File: src/rtl/reg_file_cc.sv
// reg_file_cc: LC-3 general-purpose registers, NZP condition codes and BEN latch
module reg_file_cc #(
    parameter int                DATA_W      = 16,
    parameter logic [DATA_W-1:0] REG_RST_VAL = '0,
    parameter logic [2:0]        CC_RST_VAL  = 3'b010
) (
    input  logic              i_Clk,
    input  logic              i_Reset,
    input  logic [DATA_W-1:0] i_Bus,
    input  logic [15:0]       i_IR,
    input  logic              i_LD_REG,
    input  logic              i_LD_CC,
    input  logic              i_LD_BEN,
    input  logic [1:0]        i_DRMUX,
    input  logic [1:0]        i_SR1MUX,
    output logic [DATA_W-1:0] o_RegFile_Out,
    output logic [DATA_W-1:0] o_SR2_Reg,
    output logic              o_N,
    output logic              o_Z,
    output logic              o_P,
    output logic              o_BEN
);
    logic [DATA_W-1:0] regs_q [8];
    logic [DATA_W-1:0] regs_d [8];
    logic [2:0]        nzp_q, nzp_d;
    logic              ben_q, ben_d;
    logic [2:0]        dr, sr1;

    always_comb begin
        dr  = i_DRMUX == 2'b01 ? 3'd7 : i_DRMUX == 2'b10 ? 3'd6 : i_IR[11:9];
        sr1 = i_SR1MUX == 2'b01 ? i_IR[8:6] : i_SR1MUX == 2'b10 ? 3'd6 : i_IR[11:9];
        regs_d = regs_q;
        if (i_LD_REG) regs_d[dr] = i_Bus;
        nzp_d = i_LD_CC ? {i_Bus[DATA_W-1], i_Bus == '0, ~i_Bus[DATA_W-1] & (|i_Bus)} : nzp_q;
        ben_d = i_LD_BEN ? |(i_IR[11:9] & nzp_q) : ben_q;
    end

    always_ff @(posedge i_Clk) begin
        if (i_Reset) begin
            regs_q <= '{default: REG_RST_VAL};
            nzp_q  <= CC_RST_VAL;
            ben_q  <= 1'b0;
        end else begin
            regs_q <= regs_d;
            nzp_q  <= nzp_d;
            ben_q  <= ben_d;
        end
    end

    assign o_RegFile_Out     = regs_q[sr1];
    assign o_SR2_Reg         = regs_q[i_IR[2:0]];
    assign {o_N, o_Z, o_P}   = nzp_q;
    assign o_BEN             = ben_q;
endmodule

File: config.mk
export PLATFORM = ihp-sg13g2
export DESIGN_NAME = reg_file_cc
export DESIGN_NICKNAME = d
export VERILOG_FILES = /design/src/rtl/reg_file_cc.sv
export SDC_FILE = /design/constraint.sdc
export NUM_CORES = 1
export LEC_CHECK = 0
export BUFFER_PORTS_ARGS = -buffer_cell sg13g2_buf_1
export CAP_MARGIN = 20
export CELL_PAD_IN_SITES_DETAIL_PLACEMENT = 1
export CELL_PAD_IN_SITES_GLOBAL_PLACEMENT = 2
export CORE_MARGIN = 25
export CORE_UTILIZATION = 44
export DETAILED_ROUTE_END_ITERATION = 10
export GPL_ROUTABILITY_DRIVEN = 0
export PLACE_DENSITY = 0.95
export SYNTH_ARGS = -nofsm -noshare
export SYNTH_HDL_FRONTEND = slang
export SYNTH_SLANG_ARGS = --single-unit
export TNS_END_PERCENT = 100
File: constraint.sdc
create_clock -name i_Clk -period 3.2 [get_ports i_Clk]
set_input_delay 0.64 -clock i_Clk [delete_from_list [all_inputs] [get_ports i_Clk]]
set_output_delay 0.64 -clock i_Clk [all_outputs]
set_load 0.005 [all_outputs]
# After elaboration in Yosys (flattened, before gate mapping)

Cells that the tools add are included.

Bits of input ports: 41
Flip-flop bits (word level): 132

Equal/unequal tests: 4
Reduce and logical (&&, ||, !) cells: 4
Order comparisons: 4
Bitwise operators: 6
Muxes and demuxes: 13

Operator list:

| operator                                                   | count |
|---|---|
| bitwise mux 128 bit                                        | 1 |
| binary-select mux 16 bit (select 3 bit)                    | 2 |
| two-way mux 16 bit                                         | 5 |
| demux 16 bit (select 3 bit)                                | 1 |
| zero test 16 bit                                           | 1 |
| OR reduction 16 bit                                        | 1 |
| >= comparator 4 bit, second input constant                 | 3 |
| two-way mux 3 bit                                          | 4 |
| inverter 3 -> 4 bit                                        | 3 |
| == test 2 x 1 -> 1 bit, second input constant              | 2 |
| == test 2 bit, second input constant                       | 2 |
| less-than comparator 4 x 1 -> 1 bit, second input constant | 1 |
| bitwise AND 3 bit                                          | 1 |
| OR reduction 3 bit                                         | 1 |
| bitwise AND 1 bit                                          | 1 |
| logical AND 1 bit                                          | 1 |
| inverter 1 bit                                             | 1 |

# Logic depth before layout (Yosys ltp)

Gate-level depths: netlist (run 1).

Depth in word-level cells: 9
Gate-level depth with buffers: 8
Depth with buffers taken out: 5

# Worst setup path after synthesis (run 1)

No wires, ideal clock.

Path kind: input port to output port
From: input i_SR1MUX[1]
To: output o_RegFile_Out[10]
Data required time: 2.560 ns
Arrival: 1.408 ns
Slack: 1.152 ns
Cell stages on the path: 7
Path through: xnor2_1 > a22oi_1 > buf_8 > buf_16 > mux2_1 > nor2_1 > nor4_2

Cells in the longest elaborated chain, start to end: 7
Elaborated cells between the ends (all ways): 8
Those cells by class: eq/ne: 2; mux: 5; bitwise: 1

RTL lines:

| item                                                      | RTL line | source |
|---|---|---|
| from (decl)                                               | 15       | `input logic [1:0] i_SR1MUX,` |
| == test 2 bit                                             | 31       | `sr1 = i_SR1MUX == 2'b01 ? i_IR[8:6] : i_SR1MUX == 2'b10 ? 3'd6 : i_IR[11:9];` |
| two-way mux 3 bit                                         | 31       |  |
| two-way mux 3 bit (*)                                     | 31       |  |
| inverter 3 -> 4 bit (not written as such) (*)             | 50       | `assign o_RegFile_Out = regs_q[sr1];` |
| binary-select mux 16 bit (select 3 bit) (*)               | 50       |  |
| two-way mux 16 bit (not written as such) (*) (2 in a row) | 50       |  |
| to (decl)                                                 | 16       | `output logic [DATA_W-1:0] o_RegFile_Out,` |

Every way passes the cells marked *; elsewhere a longest branch is shown, timed or not. The select of a mux whose other input is x is not followed.

# Final worst setup path (run 1)

From: input i_SR1MUX[1]
To: output o_RegFile_Out[13]

Same word-level chain as after synthesis.

==> results of run 1 <==
-- state kept, by name, summed over array words and instances, names as in the netlist --
signal,cells
regs_q,128
nzp_q,3
o_BEN,1
-- cells in the mapped netlist, types with 3 or more instances --
cell      instances  area (µm²)
buf_4            12         174
buf_1            38         276
nand3_1           4        36.3
o21ai_1           3        27.2
buf_8             4        94.3
nand2b_1          6        54.4
a21o_1            3        38.1
inv_1             6        32.7
nor2b_1          19         172
a221oi_1         16         232
and2_1            4        36.3
or2_1             3        27.2
a22oi_1           4        43.4
nand2_2           4        43.5
mux4_1           32        1220
dfrbpq_1        132        6470
mux2_1           64        1160
a21oi_1         131        1190
nor4_2           16         348
nand2_1         259        1880
nor4_1            4        43.5
buf_16            4         181
buf_2            30         272
nor2_1           51         370
-- kinds of logic after synthesis --
family,after synthesis,synth area share
buffers and inverters,94,0.0706
AOI/OAI and AO/OA,159,0.107
other,1,0.000497
and+or+nand+nor,380,0.215
xor gates and xnor gates,1,0.000994
DFF,132,0.443
muxes,96,0.163
-- power by group through the flow --
stage	sequential [mW]	clock (mW)	combinational, mW
6_report	2.30	2.13	0.407
5_1_grt	2.30	2.22	0.441
4_1_cts	2.30	2.14	0.404
3_5_place_dp	2.32	0	0.399
3_3_place_gp	2.32	0	0.393
2_1_floorplan	2.31	0	0.295
-- final cells by class --
cell class	instances	area, µm²	share of cell area
multi-input combinational	636	7090	0.407
tie	132	958	0.0550
sequential	132	6470	0.371
clock buffer	49	1500	0.0863
timing repair buffer	178	1360	0.0779
clock inverter	4	21.8	0.00125
inverter	6	32.7	0.00187
-- metrics by stage --
| stage | hold WS, ns | setup WS, ns | cells |
|---|---|---|---|
| after detailed placement | 0.303 | 0.394 | 1084 |
| after floorplan | 0.285 | 1.15 | 994 |
| after global placement | 0.298 | 0.430 | 1084 |
| after global routing | 0.324 | 0.248 | 1137 |
| final | 0.310 | 0.403 | 1137 |
| after CTS | 0.310 | 0.390 | 1137 |
-- critical path: stages --
cell     delay, ns
buf_1         0.07
xnor2_1       0.16
a22oi_1       0.24
buf_8         0.15
buf_1         0.18
buf_2         0.18
mux2_1        0.12
nor2_1        0.05
nor4_2        0.22
buf_1         0.15
-- final timing paths --
path	start	endpoint	slack, ns	cells past startpoint
worst max-delay path	i_SR1MUX[1]	o_RegFile_Out[13]	0.40	10
worst min-delay path	regs_q[110]$_SDFFE_PP0P_	regs_q[110]$_SDFFE_PP0P_	0.31	2
worst max register to register	nzp_q[2]$_SDFFE_PP0P_	o_BEN$_SDFFE_PP0P_	2.59	4
worst min register to register	regs_q[110]$_SDFFE_PP0P_	regs_q[110]$_SDFFE_PP0P_	0.31	2
-- routing by layer --
metal,routed length [µm],vias to the layer above,global-route usage
Metal1,-,3514,-
Metal2,22000,3547,0.264
Metal3,16300,253,0.144
Metal4,1560,4,0.00104
Metal5,57,-,0
==> implementation parameters, run 1 <==
Parameter                              Value

Cells and area
  Final cell utilization of the core    0.541
  Final standard cell area without fillers    17400 µm²
  # fillers    2198
  Synth-to-layout area growth    19.4%
  Share of final-layout standard cells stronger than drive strength 1    0.0739
  Commonest cells after routing, fill and taps aside    259 x nand2_1, 167 x buf_1, 132 x dfrbpq_1, 132 x tiehi, 131 x a21oi_1
  Final-stage net count    1176
  Most common cell after layout, fill and taps aside    nand2_1
  Antenna diode instance count    0

Logic synthesis
  Synthesized netlist cell count    863
  Ys flop type    dfrbpq_1
  Total of flip-flops plus latches after synthesis    132
  Number of warnings printed during yosys synthesis    1
  Post-synth design cell area    14600 µm²
  Synth Area per Inst    16.9 µm²
  Sequential share of the synthesized area    0.443
  Number of distinct library cell variants in the gate-level netlist after synthesis    34

Power
  Max rail drop VDD    4730 µV
  Internal power of the cells    3.94 mW
  Share of total power in the clock network    0.441
  Total leakage power    898 nW
  Cell Pwr Density    278 nW/µm²
  Power consumption    4.84 mW
  Fraction of power spent switching nets    0.187
  Power share of the combinational group    0.084
  Net switching component of the power    0.905 mW
  Share of total power in sequential cells    0.475

STA
  Slew at the pin closest to its max-slew limit    0.591 ns
  Clock Skews    0.00281 ns
  Final clock period utilization by the worst path    0.874
  Final setup viols    0
  Unrepaired setup endpoints after global routing    false
  Number of max-slew violations in the final report    0
  Setup TNS    0 ns
  Time the worst path needs with I/O delays and setup    2.80 ns
  Max-fanout violation count    1
  Final Hold Violating Endpoints    0
  Max-Slew Margin vs Limit    0.764
  Highest Clock Rate    358 MHz

Place
  Port Buffer Count    69
  Estimated wirelength of the detail-placed design    29300 µm
  Placement-stage cell area    15900 µm²

Floorplanning
  Rows    47
  Area of the core region    32200 µm²
  I/O pins    77
  Die boundary height    232 µm
  Die outline area    53900 µm²
  Width of the die    232 µm
  Initial Util    0.453
  Well Taps    0

Worst setup path
  Critical Path Fanout Max    7
  Crit end category    primary output
  Worst setup path category    input pin to primary output
  Arrival time reported for the critical path endpoint    2.16 ns
  Category of the worst setup path launch point    input pin
  Required time of the worst setup path    2.56 ns

Run status
  Violations in the final reports    max-fanout violations
  Outcome    complete, but fails checks

Global route
  All-Layer GR Usage    0.0988
  Remaining Overflow, GRT    0
  Pin count of the biggest net entering global routing    17
  Vias in the first global route    7430
  Number of antenna violations at the first check in global routing    0
  First-pass GRT wire length    59600 µm

CTS
  Buffer type at the clock tree root    buf_8
  H-tree depth    5
  Count of hold buffers inserted by post-cts repair    0
  Clock Path Buffers    3
  Clock transition at the register clock pins on the worst setup and hold paths after CTS    0.02 ns
  TritonCTS buffer count    49
  Number of buffers inserted by post-CTS setup repair    0
  Resize count post-CTS    0
  TritonCTS clock tree    built
  Clock insertion delay at the later pin of the skew report    0.37 ns
  CTS Sinks    132

Route
  DRC violation count after routing    0
  Total via count in the routed design    7318
  Iteration count of the initial detailed-routing pass    5
  Routed Antenna Nets    0
  1st-iter DRT viols    433
  Mean routed wirelength per cell    35.1 µm
  Final wirelength    39900 µm
  Avg Vias per Cell    6.44

Hold path
  Type of the most critical hold path    register to register

Job
  Maxcap violations    0
No activity file was read; power rests on OpenSTA's default activity.
==> run 2: changes to the inputs <==
Settings changed: CTS_BUF_LIST from default to sg13g2_buf_16, CTS_CLUSTER_SIZE from default to 5, SLEW_MARGIN from default to 20.
==> run 2 against run 1 <==
Against the previous run: the run still ends with max-fanout violations unresolved; global-route usage increased by 0.066 points; hold slack about the same; sequential power about the same; sequential share of layout area decreased by 1.5 points; combinational power about the same; clock power increased by 40%; sequential cell count unchanged; critical path type unchanged.
==> implementation parameters, run 2 (synthesis results as in run 1) <==
Parameter                              Value

Run status
  Outcome    complete, but fails checks
  Violations in the final reports    max-fanout violations

Power
  Total leakage power    870 nW
  Share of total power in the clock network    0.524
  Internal power of the cells    4.67 mW
  Share of total power in sequential cells    0.404
  Net switching component of the power    1.03 mW
  Power share of the combinational group    0.072
  Max rail drop VDD    5170 µV
  Fraction of power spent switching nets    0.180
  Cell Pwr Density    314 nW/µm²

Floorplanning
  Die outline area    53900 µm²
  Die boundary height    232 µm
  Area of the core region    32200 µm²
  Rows    47
  Width of the die    232 µm
  Well Taps    0
  Initial Util    0.453
  I/O pins    77

Worst setup path
  Critical Path Fanout Max    7
  Required time of the worst setup path    2.56 ns
  Category of the worst setup path launch point    input pin
  Crit path top cell by count    buf_1
  CP Cell Sequence    buf_1 -> xnor2_1 -> a22oi_1 -> buf_8 -> buf_1 -> buf_2 -> mux2_1 -> nor2_1 -> nor4_2 -> buf_1
  Family with the most delay on the worst path    buffers and inverters
  Worst setup path category    input pin to primary output
  Cell with the biggest individual delay on the critical path    a22oi_1
  Total buffers and inverters traversed by the critical path    5
  Reg2Reg Capture Point    o_BEN$_SDFFE_PP0P_
  Arrival time reported for the critical path endpoint    2.17 ns
  Worst reg-to-reg path cell count    4
  Maximum single-stage delay on the critical path    0.24 ns
  Crit end category    primary output
  Slack of the worst reg-to-reg path    2.59 ns
  Origin of the critical flop-to-flop path    nzp_q[2]$_SDFFE_PP0P_

Hold path
  End point of the worst hold path    regs_q[54]$_SDFFE_PP0P_
  Type of the most critical hold path    register to register
  Worst Hold Depth    2
  Worst Min Path Start    regs_q[54]$_SDFFE_PP0P_

CTS
  Clock transition at the register clock pins on the worst setup and hold paths after CTS    0.02 ns
  H-tree depth    5
  Buffer type at the clock tree root    buf_16
  Clock insertion delay at the later pin of the skew report    0.29 ns
  Number of buffers inserted by post-CTS setup repair    0
  CTS Sinks    132
  TritonCTS buffer count    49
  Clock Path Buffers    3
  TritonCTS clock tree    built
  Resize count post-CTS    0
  Count of hold buffers inserted by post-cts repair    0

Route
  Total via count in the routed design    7366
  Mean routed wirelength per cell    35.6 µm
  DR WL Metal4    1820 µm
  Final wirelength    40500 µm
  Wl on Metal2    22200 µm
  Routed Antenna Nets    0
  Amount of wire on Metal3 after detailed routing    16400 µm
  Avg Vias per Cell    6.48
  DRC violation count after routing    0
  1st-iter DRT viols    446
  Iteration count of the initial detailed-routing pass    5

Cells and area
  Flip-flop count of the largest register, all copies and words added    128
  Antenna diode instance count    0
  Commonest cells after routing, fill and taps aside    259 x nand2_1, 167 x buf_1, 132 x dfrbpq_1, 132 x tiehi, 131 x a21oi_1
  Share of final-layout standard cells stronger than drive strength 1    0.0739
  Final standard cell area without fillers    18200 µm²
  Synth-to-layout area growth    24.4%
  Register containing the most flip-flops in the final layout    regs_q
  Final-stage net count    1176
  Most common cell after layout, fill and taps aside    nand2_1

STA
  Max-Slew Margin vs Limit    0.765
  Final Hold Violating Endpoints    0
  Highest Clock Rate    356 MHz
  Setup TNS    0 ns
  Clock Skews    0.000126 ns
  Time the worst path needs with I/O delays and setup    2.81 ns
  Final setup viols    0
  Final clock period utilization by the worst path    0.879
  Final critical-path setup slack    0.389 ns
  Number of max-slew violations in the final report    0
  Slew at the pin closest to its max-slew limit    0.589 ns
  Unrepaired setup endpoints after global routing    false
  Max-fanout violation count    1

Job
  Maxcap violations    0

Global route
  Remaining Overflow, GRT    0
  All-Layer GR Usage    0.0995
  Pin count of the biggest net entering global routing    17
  Number of antenna violations at the first check in global routing    0
  First-pass GRT wire length    59800 µm
  Vias in the first global route    7436

Place
  Port Buffer Count    69
  Estimated wirelength of the detail-placed design    29300 µm
  Minimum setup slack after placement    0.394 ns
  Placement-stage cell area    15900 µm²
run 2: cell type report:
| type | instances | area [µm²] |
|---|---|---|
| multi-input combinational | 636 | 7090 |
| clock inverter | 4 | 21.8 |
| clock buffer | 49 | 2220 |
| fill | 2156 | 14100 |
| sequential | 132 | 6470 |
| tie | 132 | 958 |
| timing repair buffer | 178 | 1360 |
| inverter | 6 | 32.7 |
run 2: worst max path at each step:
stage / start / endpoint / slack (ns) / cells past startpoint
final: i_SR1MUX[1] / o_RegFile_Out[13] / 0.39 / 10
after global routing: i_SR1MUX[1] / o_RegFile_Out[13] / 0.25 / 10
after CTS: i_SR1MUX[1] / o_RegFile_Out[13] / 0.39 / 10
after detailed placement: i_SR1MUX[1] / o_RegFile_Out[13] / 0.39 / 10
after global placement: i_SR1MUX[1] / o_RegFile_Out[13] / 0.43 / 10
after floorplan: i_SR1MUX[1] / o_RegFile_Out[10] / 1.15 / 7
run 2: worst register-to-register path, stage by stage, from the launching register on:
cell and delay (ns):
dfrbpq_1 0.19, a22oi_1 0.09, nand3_1 0.10, o21ai_1 0.06
nor2_1 0.05
run 2: metal layers:
layer	part of all wire	global-route usage
Metal5	0	0
Metal4	0.045	0.00104
Metal2	0.55	0.269
Metal3	0.41	0.142
run 2: stage by stage:
stage,total power [mW],util,hold WS [ns],cells
2_1_floorplan,2.61,-,0.285,994
3_3_place_gp,2.71,0.493,0.298,1084
3_5_place_dp,2.72,0.493,0.303,1084
4_1_cts,5.69,0.563,0.308,1137
5_1_grt,5.82,0.563,0.322,1137
6_report,5.70,0.563,0.310,1137
run 2: power groups by stage:
stage / combinational (mW) / clock (mW) / sequential, mW
after detailed placement: 0.399 / 0 / 2.32
after global placement: 0.393 / 0 / 2.32
after CTS: 0.404 / 2.99 / 2.30
after global routing: 0.441 / 3.08 / 2.31
after floorplan: 0.295 / 0 / 2.31
final: 0.410 / 2.99 / 2.30
==> run 3: changes to the inputs <==
Settings changed: ABC_AREA from default to 1, CAP_MARGIN 20 to 10, CORE_UTILIZATION 44 to 41.
==> run 3 against run 2 <==
Against the previous run: the run still ends with max-fanout violations unresolved; critical path depth is 4 higher; sequential cell count unchanged; die area increased by 7.5%; fmax increased by 2.4%; largest cell class unchanged; highest routed layer is now Metal5.
==> implementation parameters, run 3 <==
Parameter                              Value

Cells and area
  Commonest cells after routing, fill and taps aside    216 x buf_1, 212 x a21oi_1, 197 x nand2_1, 148 x inv_1, 145 x o21ai_1
  Share of final-layout standard cells stronger than drive strength 1    0.0489
  Register containing the most flip-flops in the final layout    regs_q
  # fillers    2624
  Final-stage net count    1470
  Antenna diode instance count    0
  Flip-flop count of the largest register, all copies and words added    128
  Synth-to-layout area growth    24.9%
  Most common cell after layout, fill and taps aside    buf_1

Route
  1st-iter DRT viols    477
  Avg Vias per Cell    5.87
  Routed Antenna Nets    0
  DRC violation count after routing    0
  Amount of wire on Metal3 after detailed routing    18400 µm
  Iteration count of the initial detailed-routing pass    5
  Total via count in the routed design    8407
  Wl on Metal2    21500 µm
  Final wirelength    41500 µm
  Mean routed wirelength per cell    29.0 µm
  DR WL Metal4    1590 µm

Hold path
  Type of the most critical hold path    register to register
  Worst Min Path Start    o_BEN$_SDFFE_PP0P_
  Worst Hold Depth    2
  End point of the worst hold path    o_BEN$_SDFFE_PP0P_

Floorplanning
  Rows    50
  Well Taps    0
  Die boundary height    241 µm
  Width of the die    241 µm
  Initial Util    0.415
  Die outline area    57900 µm²
  Area of the core region    35900 µm²
  I/O pins    77

Global route
  All-Layer GR Usage    0.0947
  Pin count of the biggest net entering global routing    17
  First-pass GRT wire length    62900 µm
  Remaining Overflow, GRT    0
  Number of antenna violations at the first check in global routing    0
  Vias in the first global route    8664

Worst setup path
  Maximum single-stage delay on the critical path    0.24 ns
  Worst reg-to-reg path cell count    6
  Category of the worst setup path launch point    input pin
  Origin of the critical flop-to-flop path    nzp_q[0]$_SDFFE_PP0P_
  CP Cell Sequence    buf_1 -> inv_1 -> nand2_1 -> inv_1 -> nand2b_2 -> nand2_1 -> buf_1 -> buf_1 -> nand2_1 -> nand3_1 -> nand2_1 -> nand2_1 -> nand2_1 -> buf_1
  Reg2Reg Capture Point    o_BEN$_SDFFE_PP0P_
  Crit end category    primary output
  Required time of the worst setup path    2.56 ns
  Worst setup path startpoint    i_SR1MUX[1]
  Worst setup path category    input pin to primary output
  Cell with the biggest individual delay on the critical path    buf_1
  Slack of the worst reg-to-reg path    2.57 ns
  Critical Path Fanout Max    8
  Crit path top cell by count    nand2_1
  Arrival time reported for the critical path endpoint    2.11 ns

STA
  Time the worst path needs with I/O delays and setup    2.75 ns
  Max-Slew Margin vs Limit    0.867
  Slew at the pin closest to its max-slew limit    0.332 ns
  Setup TNS    0 ns
  Max-fanout violation count    1
  Final clock period utilization by the worst path    0.858
  Highest Clock Rate    364 MHz
  Final Hold Violating Endpoints    0
  Number of max-slew violations in the final report    0
  Unrepaired setup endpoints after global routing    false
  Smallest hold slack    0.301 ns
  Final critical-path setup slack    0.454 ns
  Clock Skews    0.00169 ns
  Final setup viols    0

Place
  Port Buffer Count    69
  Minimum setup slack after placement    0.451 ns
  Estimated wirelength of the detail-placed design    31700 µm

Run status
  Outcome    complete, but fails checks
  Violations in the final reports    max-fanout violations

Power
  Power consumption    5.84 mW
  Cell Pwr Density    314 nW/µm²
  Total leakage power    1040 nW
  Max rail drop VDD    14100 µV

Job
  Maxcap violations    0

Logic synthesis
  Ys flop type    dfrbpq_1
  Number of warnings printed during yosys synthesis    1
  Synthesized netlist cell count    1138
  Most common cell in the netlist    a21oi_1
  Post-synth design cell area    14900 µm²
  Dominant cells by area after synthesis    dfrbpq_1 43%, a21oi_1 13%, nand2_1 9.6%
  Synth cell count leaders    212 x a21oi_1, 197 x nand2_1, 145 x o21ai_1, 144 x inv_1, 132 x dfrbpq_1
  Synth Area per Inst    13.1 µm²
  Sequential share of the synthesized area    0.434
  Total of flip-flops plus latches after synthesis    132
  Number of distinct library cell variants in the gate-level netlist after synthesis    26
  Synth top area share    0.434
  Library cell occupying the most area in the post-synthesis netlist    dfrbpq_1

CTS
  TritonCTS buffer count    49
  CTS Sinks    132
  Resize count post-CTS    0
  Buffer type at the clock tree root    buf_16
  Clock insertion delay at the later pin of the skew report    0.28 ns
  H-tree depth    5
  Count of hold buffers inserted by post-cts repair    0
  Clock Path Buffers    3
  TritonCTS clock tree    built
  Number of buffers inserted by post-CTS setup repair    0
  Clock transition at the register clock pins on the worst setup and hold paths after CTS    0.02 ns
## run 3: changes by cell type after synthesis, moves of 32 or more
cell	change
o21ai_1	+142
inv_1	+138
nand3_1	+126
a21oi_1	+81
mux2_1	-64
nand2_1	-62
nor2_1	-46
mux4_1	-32
## run 3: layer usage
metal / part of all wire / vias up / global-route usage
Metal1: - / 4342 / -
Metal2: 0.52 / 3877 / 0.233
Metal3: 0.44 / 183 / 0.150
Metal4: 0.038 / 5 / 0.00501
Metal5: 0.00060 / - / 0
## run 3: cells by family (layout without fill, tap and decap cells)
logic type / count (synthesis) / in the layout / synth area share
xor gates and xnor gates: 1 / 1 / 0.000974
DFF: 132 / 132 / 0.434
and+or+nand+nor: 356 / 356 / 0.195
other: 1 / 132 / 0.000487
AOI/OAI and AO/OA: 392 / 392 / 0.243
buffers and inverters: 256 / 418 / 0.126
## run 3: worst max path at each step
stage,to,slack (ns),depth (start not counted)
6_report,o_RegFile_Out[7],0.45,14
3_5_place_dp,o_RegFile_Out[9],0.45,14
4_1_cts,o_RegFile_Out[9],0.44,14
5_1_grt,o_RegFile_Out[9],0.27,14
2_1_floorplan,o_RegFile_Out[3],1.27,10
3_3_place_gp,o_RegFile_Out[9],0.47,14
## run 3: cell type report
type / instances / area [µm²] / area share
Clock buffer: 49 / 2220 / 0.119
Clock inverter: 4 / 21.8 / 0.00117
Inverter: 145 / 795 / 0.0427
Multi-Input combinational cell: 749 / 6550 / 0.352
Sequential cell: 132 / 6470 / 0.347
Tie cell: 132 / 958 / 0.0515
Timing Repair Buffer: 220 / 1600 / 0.0862
## run 3: critical path: cells and delay by family
kind / cells / cell delay, ns
simple gates: 8 / 0.73
buf+inv: 6 / 0.73
## run 3: power breakdown
| group | switching (mW) | internal [mW] |
|---|---|---|
| registers | 0.0108 | 2.32 |
| logic | 0.370 | 0.159 |
| clock network | 0.765 | 2.22 |
| total | 1.15 | 4.69 |
## run 3: per-stage QoR
| stage | instances | instance area [µm²] | util |
|---|---|---|---|
| floorplan | 1269 | 15900 | - |
| global placement | 1378 | 16400 | 0.456 |
| detailed placement | 1378 | 16400 | 0.456 |
| CTS | 1431 | 18600 | 0.518 |
| global route | 1431 | 18600 | 0.518 |
| finish | 1431 | 18600 | 0.518 |
